===== config.mk =====
export PLATFORM = asap7
export DESIGN_NAME = uart_tx_arbiter
export DESIGN_NICKNAME = d
export VERILOG_FILES = /design/src/rtl/uart_tx_arbiter_pkg.sv /design/src/rtl/uart_tx_arbiter_rr_arbiter.sv /design/src/rtl/uart_tx_arbiter.sv
export SDC_FILE = /design/constraint.sdc
export NUM_CORES = 1
export LEC_CHECK = 0
export ABC_AREA = 1
export BUFFER_PORTS_ARGS = -buffer_cell BUFx2_ASAP7_75t_R
export CAP_MARGIN = 20
export CORE_MARGIN = 2
export CORE_UTILIZATION = 42
export CORNER = WC
export DETAILED_ROUTE_END_ITERATION = 8
export PLACE_DENSITY = 0.72
export REMOVE_ABC_BUFFERS = 1
export SLEW_MARGIN = 20
export SYNTH_ARGS = -nofsm -noshare
export SYNTH_HDL_FRONTEND = slang
export SYNTH_SLANG_ARGS = --single-unit

===== constraint.sdc =====
# times in ps, capacitances in fF
create_clock -name clk -period 450 [get_ports clk]
set_clock_uncertainty 20 [all_clocks]
set_input_delay 67.5 -clock clk [delete_from_list [all_inputs] [get_ports clk]]
set_output_delay 67.5 -clock clk [all_outputs]
set_load 3 [all_outputs]

===== src/rtl/uart_tx_arbiter_pkg.sv =====
// Shared types and widths for the UART transmit arbiter.
package uart_tx_arbiter_pkg;

    localparam int unsigned BYTE_W      = 8;
    localparam int unsigned GRANT_ID_W  = 3;
    localparam int unsigned BURST_CNT_W = 8;

    typedef enum logic [1:0] {
        ST_IDLE      = 2'd0,
        ST_SEND      = 2'd1,
        ST_WAIT_BUSY = 2'd2,
        ST_WAIT_DONE = 2'd3
    } state_t;

endpackage


===== src/rtl/uart_tx_arbiter_rr_arbiter.sv =====
// Round-robin pick: first asserted request strictly after ptr, wrapping.
module rr_arbiter #(
    parameter int unsigned N = 4,
    parameter int unsigned W = (N > 1) ? $clog2(N) : 1
) (
    input  logic [N-1:0] req,
    input  logic [W-1:0] ptr,
    output logic [W-1:0] gnt_id,
    output logic         any
);

    // Walk from farthest to nearest so the slot right after ptr overrides the rest.
    always_comb begin
        gnt_id = '0;
        any    = 1'b0;
        for (int unsigned i = N; i >= 1; i--) begin
            int unsigned idx;
            idx = (32'(ptr) + i) % N;
            if (req[idx]) begin
                gnt_id = W'(idx);
                any    = 1'b1;
            end
        end
    end

endmodule


===== src/rtl/uart_tx_arbiter.sv =====
// Shares one UART transmitter between NUM_REQ byte producers with round-robin,
// burst-limited grants and a start timeout when the transmitter never goes busy.
module uart_tx_arbiter
    import uart_tx_arbiter_pkg::*;
#(
    parameter int unsigned NUM_REQ       = 4,
    parameter int unsigned MAX_BURST     = 16,
    parameter int unsigned START_TIMEOUT = 64
) (
    input  logic                      clk,
    input  logic                      rst,
    input  logic [NUM_REQ-1:0]        req_valid,
    input  logic [BYTE_W*NUM_REQ-1:0] req_data,
    input  logic [NUM_REQ-1:0]        req_last,
    output logic [NUM_REQ-1:0]        req_ready,
    output logic [BYTE_W-1:0]         tx_data,
    output logic                      tx_start,
    input  logic                      tx_busy,
    output logic                      grant_valid,
    output logic [GRANT_ID_W-1:0]     grant_id,
    output logic                      err_timeout
);

    localparam int unsigned IDX_W = (NUM_REQ > 1) ? $clog2(NUM_REQ) : 1;
    localparam int unsigned TMO_W = $clog2(START_TIMEOUT + 1);

    state_t                 state;
    logic [IDX_W-1:0]       ptr;
    logic [IDX_W-1:0]       grant;
    logic [TMO_W-1:0]       tmo_cnt;
    logic [BURST_CNT_W-1:0] burst_cnt;
    logic                   last_cap;

    logic [IDX_W-1:0]       arb_id;
    logic                   arb_any;
    logic [BYTE_W-1:0]      owner_byte_c;
    logic                   owner_valid_c;
    logic                   owner_last_c;
    logic                   more_c;
    logic                   tmo_hit_c;

    rr_arbiter #(
        .N (NUM_REQ),
        .W (IDX_W)
    ) u_rr (
        .req    (req_valid),
        .ptr    (ptr),
        .gnt_id (arb_id),
        .any    (arb_any)
    );

    // Only the current owner's request lines are looked at during a grant.
    always_comb begin
        owner_byte_c  = req_data[32'(grant) * BYTE_W +: BYTE_W];
        owner_valid_c = req_valid[grant];
        owner_last_c  = req_last[grant];
        more_c        = !last_cap
                        && ((9'(burst_cnt) + 9'd1) < 9'(MAX_BURST))
                        && owner_valid_c;
        tmo_hit_c     = (tmo_cnt == TMO_W'(START_TIMEOUT - 1));
    end

    assign grant_id = GRANT_ID_W'(grant);

    // Grant FSM; a continued burst byte is issued straight from WAIT_DONE so
    // the next strobe follows the busy fall by a single clock.
    always_ff @(posedge clk) begin
        if (rst) begin
            state       <= ST_IDLE;
            ptr         <= IDX_W'(NUM_REQ - 1);
            grant       <= '0;
            grant_valid <= 1'b0;
            burst_cnt   <= '0;
            tmo_cnt     <= '0;
            last_cap    <= 1'b0;
            tx_start    <= 1'b0;
            tx_data     <= '0;
            req_ready   <= '0;
            err_timeout <= 1'b0;
        end else begin
            tx_start    <= 1'b0;
            req_ready   <= '0;
            err_timeout <= 1'b0;

            case (state)
                ST_IDLE: begin
                    if (arb_any) begin
                        grant       <= arb_id;
                        grant_valid <= 1'b1;
                        burst_cnt   <= '0;
                        state       <= ST_SEND;
                    end
                end

                ST_SEND: begin
                    if (owner_valid_c) begin
                        tx_start  <= 1'b1;
                        tx_data   <= owner_byte_c;
                        req_ready <= NUM_REQ'(1) << grant;
                        last_cap  <= owner_last_c;
                        tmo_cnt   <= '0;
                        state     <= ST_WAIT_BUSY;
                    end else begin
                        ptr         <= grant;
                        grant_valid <= 1'b0;
                        burst_cnt   <= '0;
                        state       <= ST_IDLE;
                    end
                end

                ST_WAIT_BUSY: begin
                    if (tx_busy) begin
                        state <= ST_WAIT_DONE;
                    end else if (tmo_hit_c) begin
                        err_timeout <= 1'b1;
                        ptr         <= grant;
                        grant_valid <= 1'b0;
                        burst_cnt   <= '0;
                        state       <= ST_IDLE;
                    end else begin
                        tmo_cnt <= tmo_cnt + TMO_W'(1);
                    end
                end

                ST_WAIT_DONE: begin
                    if (!tx_busy) begin
                        if (more_c) begin
                            burst_cnt <= burst_cnt + BURST_CNT_W'(1);
                            tx_start  <= 1'b1;
                            tx_data   <= owner_byte_c;
                            req_ready <= NUM_REQ'(1) << grant;
                            last_cap  <= owner_last_c;
                            tmo_cnt   <= '0;
                            state     <= ST_WAIT_BUSY;
                        end else begin
                            ptr         <= grant;
                            grant_valid <= 1'b0;
                            burst_cnt   <= '0;
                            state       <= ST_IDLE;
                        end
                    end
                end

                default: begin
                    state <= ST_IDLE;
                end
            endcase
        end
    end

endmodule


==> metrics.txt <==
# TYPE chip_impl_metric gauge
chip_impl_metric{name="wl_m2",unit="µm"} 304
chip_impl_info{name="launch_point_of_the_worst_reg_to_reg_path",value="tmo_cnt[1]"} 1
chip_impl_metric{name="whs_path_depth",unit=""} 3
chip_impl_metric{name="drv_slew",unit=""} 0
chip_impl_info{name="synth_common_cells",value="45 x INVx1, 38 x OAI21x1, 35 x AOI21x1"} 1
chip_impl_metric{name="core_area",unit="µm²"} 86.3
chip_impl_metric{name="vias",unit=""} 2973
chip_impl_metric{name="layout-drive-gt1-share",unit=""} 0.344
chip_impl_metric{name="drv_cap",unit=""} 0
chip_impl_metric{name="initial_utilization",unit=""} 0.438
chip_impl_metric{name="rrSetupSlack",unit="ps"} 11
chip_impl_info{name="cts_root_buf",value="BUFx2"} 1
chip_impl_metric{name="syn_area_per_cell",unit="µm²"} 0.116
chip_impl_metric{name="maximum_number_of_pins_on_one_net_before_global_route_repair",unit=""} 15
chip_impl_metric{name="drt-total-wl",unit="µm"} 834
chip_impl_info{name="hold_class",value="in -> reg"} 1
chip_impl_metric{name="synth_cells",unit=""} 325
chip_impl_metric{name="postLayoutCoreUtil",unit=""} 0.545
chip_impl_metric{name="num_clock_sinks",unit=""} 33
chip_impl_metric{name="worst-path-max-fanout",unit=""} 5
chip_impl_metric{name="drcViolationCount",unit=""} 0
chip_impl_metric{name="layout_min_cycle_time",unit="ps"} 439
chip_impl_metric{name="port-buffer-count",unit=""} 59
chip_impl_metric{name="whs",unit="ps"} 11.6
chip_impl_metric{name="routed-wl-m3",unit="µm"} 416
chip_impl_metric{name="yosysUniqueCellTypes",unit=""} 28
chip_impl_metric{name="die_w",unit="µm"} 13.5
chip_impl_metric{name="first_global_vias",unit=""} 2762
chip_impl_info{name="min_delay_worst_endpoint",value="err_timeout"} 1
chip_impl_info{name="dominantRegCellSynth",value="DFFHQNx1"} 1
chip_impl_metric{name="tritoncts.num_buffers",unit=""} 5
chip_impl_metric{name="m4_length",unit="µm"} 52
chip_impl_info{name="synth_most_common_cell",value="INVx1"} 1
chip_impl_info{name="outcome",value="finished clean"} 1
chip_impl_metric{name="synth.yosys.seq_area_share",unit=""} 0.255
chip_impl_metric{name="layout_overhead_on_the_synthesized_area",unit="%"} 24.5
chip_impl_metric{name="synth_area",unit="µm²"} 37.8
chip_impl_info{name="end_kind",value="flop"} 1
chip_impl_metric{name="htreeDepth",unit=""} 2
chip_impl_metric{name="pre_cts_slack",unit="ps"} 4.33
chip_impl_metric{name="vias_per_cell",unit=""} 6.18
chip_impl_metric{name="clkLatencyLatePin",unit="ps"} 80
chip_impl_metric{name="globalRouteOverflowTotal",unit=""} 0
chip_impl_metric{name="grt_pass1_wl",unit="mm"} 1.34
chip_impl_metric{name="yosys.area.top_type_share",unit=""} 0.255
chip_impl_metric{name="layout.cell_area.non_filler",unit="µm²"} 47.0
chip_impl_metric{name="pin_count",unit=""} 61
chip_impl_info{name="timing_worst_setup_path_type",value="reg -> reg"} 1
chip_impl_metric{name="grt_use_total",unit=""} 0.0561
chip_impl_metric{name="worst-endpoint-required",unit="ps"} 488
chip_impl_info{name="netlist.top_cell.by_area",value="DFFHQNx1"} 1
chip_impl_metric{name="postCtsHoldBufs",unit=""} 0
chip_impl_info{name="synth_top_area_cells",value="DFFHQNx1 25%, OAI21x1 12%, AOI21x1 11%"} 1
chip_impl_metric{name="fmax",unit="MHz"} 2280
chip_impl_info{name="critical_path.startpoint_type",value="flop"} 1
chip_impl_metric{name="rr_worst_depth",unit=""} 8
chip_impl_info{name="cts_tree",value="done"} 1
chip_impl_metric{name="nNetsFinal",unit=""} 455
chip_impl_metric{name="worst_setup_hold_path_clk_slew",unit="ps"} 52
chip_impl_metric{name="peakVddDrop",unit="µV"} 2590
chip_impl_metric{name="setup_slack",unit="ps"} 10.9
chip_impl_metric{name="final_antenna_net_count",unit=""} 0
chip_impl_metric{name="detailed_place_hpwl",unit="µm"} 684
chip_impl_metric{name="cts_max_path_buffers",unit=""} 2
chip_impl_metric{name="setup_viol",unit=""} 0
chip_impl_info{name="holdCritStartpoint",value="tx_busy"} 1
chip_impl_metric{name="number_of_core_rows",unit=""} 34
chip_impl_metric{name="initialDrtViolationCount",unit=""} 24
chip_impl_metric{name="postSynthRegisterBits",unit=""} 33
chip_impl_info{name="worst_r2r_endpoint",value="state[1]"} 1
chip_impl_metric{name="num_antenna_cells",unit=""} 0
chip_impl_metric{name="static-leakage-power",unit="µW"} 0.554
chip_impl_metric{name="dpl_cell_area",unit="µm²"} 44.4
chip_impl_metric{name="yosysWarningCount",unit=""} 1
chip_impl_metric{name="gp_congestion",unit=""} 0.565
chip_impl_metric{name="floorplan.die_area",unit="µm²"} 182
chip_impl_metric{name="detail_route.wl_per_cell",unit="µm"} 1.73
chip_impl_metric{name="timing.slew.headroom",unit=""} 0.591
chip_impl_metric{name="finalHoldViolations",unit=""} 0
chip_impl_metric{name="synth-async-reset-ratio",unit=""} 0
chip_impl_metric{name="actual_slew_at_the_worst_max_slew_pin",unit="ps"} 131
chip_impl_metric{name="critical_path_arrival",unit="ps"} 477
chip_impl_metric{name="chipHeight",unit="µm"} 13.5
chip_impl_metric{name="drt_pass1_iterations",unit=""} 2
chip_impl_metric{name="timing.final.crit_share",unit=""} 0.976
chip_impl_metric{name="pwr_density_cell",unit="nW/µm²"} 9410
==> metal layers <==
layer,vias to the layer above,global-route usage,share of wire
M1,1230,-,-
M2,1529,0.118,0.36
M3,154,0.112,0.50
M4,60,0.0168,0.062
M5,0,0.0262,0.073
M6,0,0,0
M7,-,0,0
==> stage by stage <==
step | std cells | TNS [ps] | power [µW]
CTS | 468 | 0 | 428
global route | 481 | -0.909 | 461
global placement | 457 | 0 | 375
floorplan | 312 | -2873 | 324
detailed placement | 457 | 0 | 377
finish | 481 | 0 | 443
==> worst max-delay path by stage <==
stage / startpoint / endpoint / slack [ps]
global route: ptr[0] / state[1] / -0.9
CTS: grant[0] / tmo_cnt[6] / 2
floorplan: state[0] / req_ready[0] / -126
global placement: ptr[0] / state[1] / 10
detailed placement: grant[0] / tmo_cnt[5] / 4
finish: tmo_cnt[1] / state[1] / 11
==> cell families (layout without fill, tap and decap cells) <==
group | count (synthesis) | count (layout) | synth area share
AOI/OAI and AO/OA | 98 | 98 | 0.297
xor gates and xnor gates | 6 | 6 | 0.0255
buffers and inverters | 62 | 150 | 0.0933
DFF | 33 | 33 | 0.255
other | 1 | 1 | 0.00116
and+or+nand+nor | 125 | 125 | 0.329
==> cells in the final DEF, fill, tap and decap left out, types with 13 or more instances in the layout <==
| cell | synthesis | final |
|---|---|---|
| BUFx2 | 7 | 86 |
| AOI21x1 | 35 | 35 |
| NOR2x1 | 30 | 29 |
| DFFHQNx1 | 33 | 33 |
| AND3x1 | 17 | 17 |
| AO21x1 | 13 | 13 |
| NAND2x1 | 34 | 31 |
| NAND3x1 | 15 | 15 |
| OAI21x1 | 38 | 38 |
| INVx1 | 45 | 45 |
| AND2x2 | 18 | 18 |
==> flip-flops by register name, summed over array words and instances, names as in the netlist, 2 cells and up <==
signal / count
tx_data: 8
tmo_cnt: 7
burst_cnt: 4
req_ready: 4
grant: 2
ptr: 2
state: 2
==> worst max-delay path, stage by stage (launching register included) <==
cell and delay (ps):
DFFHQNx1 110, NOR2x1 36, NAND3x1 42, NOR2x1 29, NAND3x1 43, NAND2x2 22
BUFx3 41, NAND3x1 37, AND2x2 37
==> power by group <==
group,internal [µW],switching (µW)
logic,119,176
registers,95.2,8.89
clock network,17.7,24.8
total,232,210
==> cell type report <==
cell class	instances	area [µm²]
flip-flops and latches	33	9.62
repair buffers	93	7.45
inverters	49	2.39
multi-input cells	229	24.8
clock inverters	2	0.146
clock buffers	6	0.569
fillers	467	39.2
well taps	68	1.98
tie cells	1	0.0437
==> repair_timing <==
item,CTS,global route
setup buffers,3,11
cloned,0,2
endpoints found under the setup margin,17,14
resized for setup,1,14
pin swaps,0,10
Note: power is estimated with default switching activity, not from simulation.
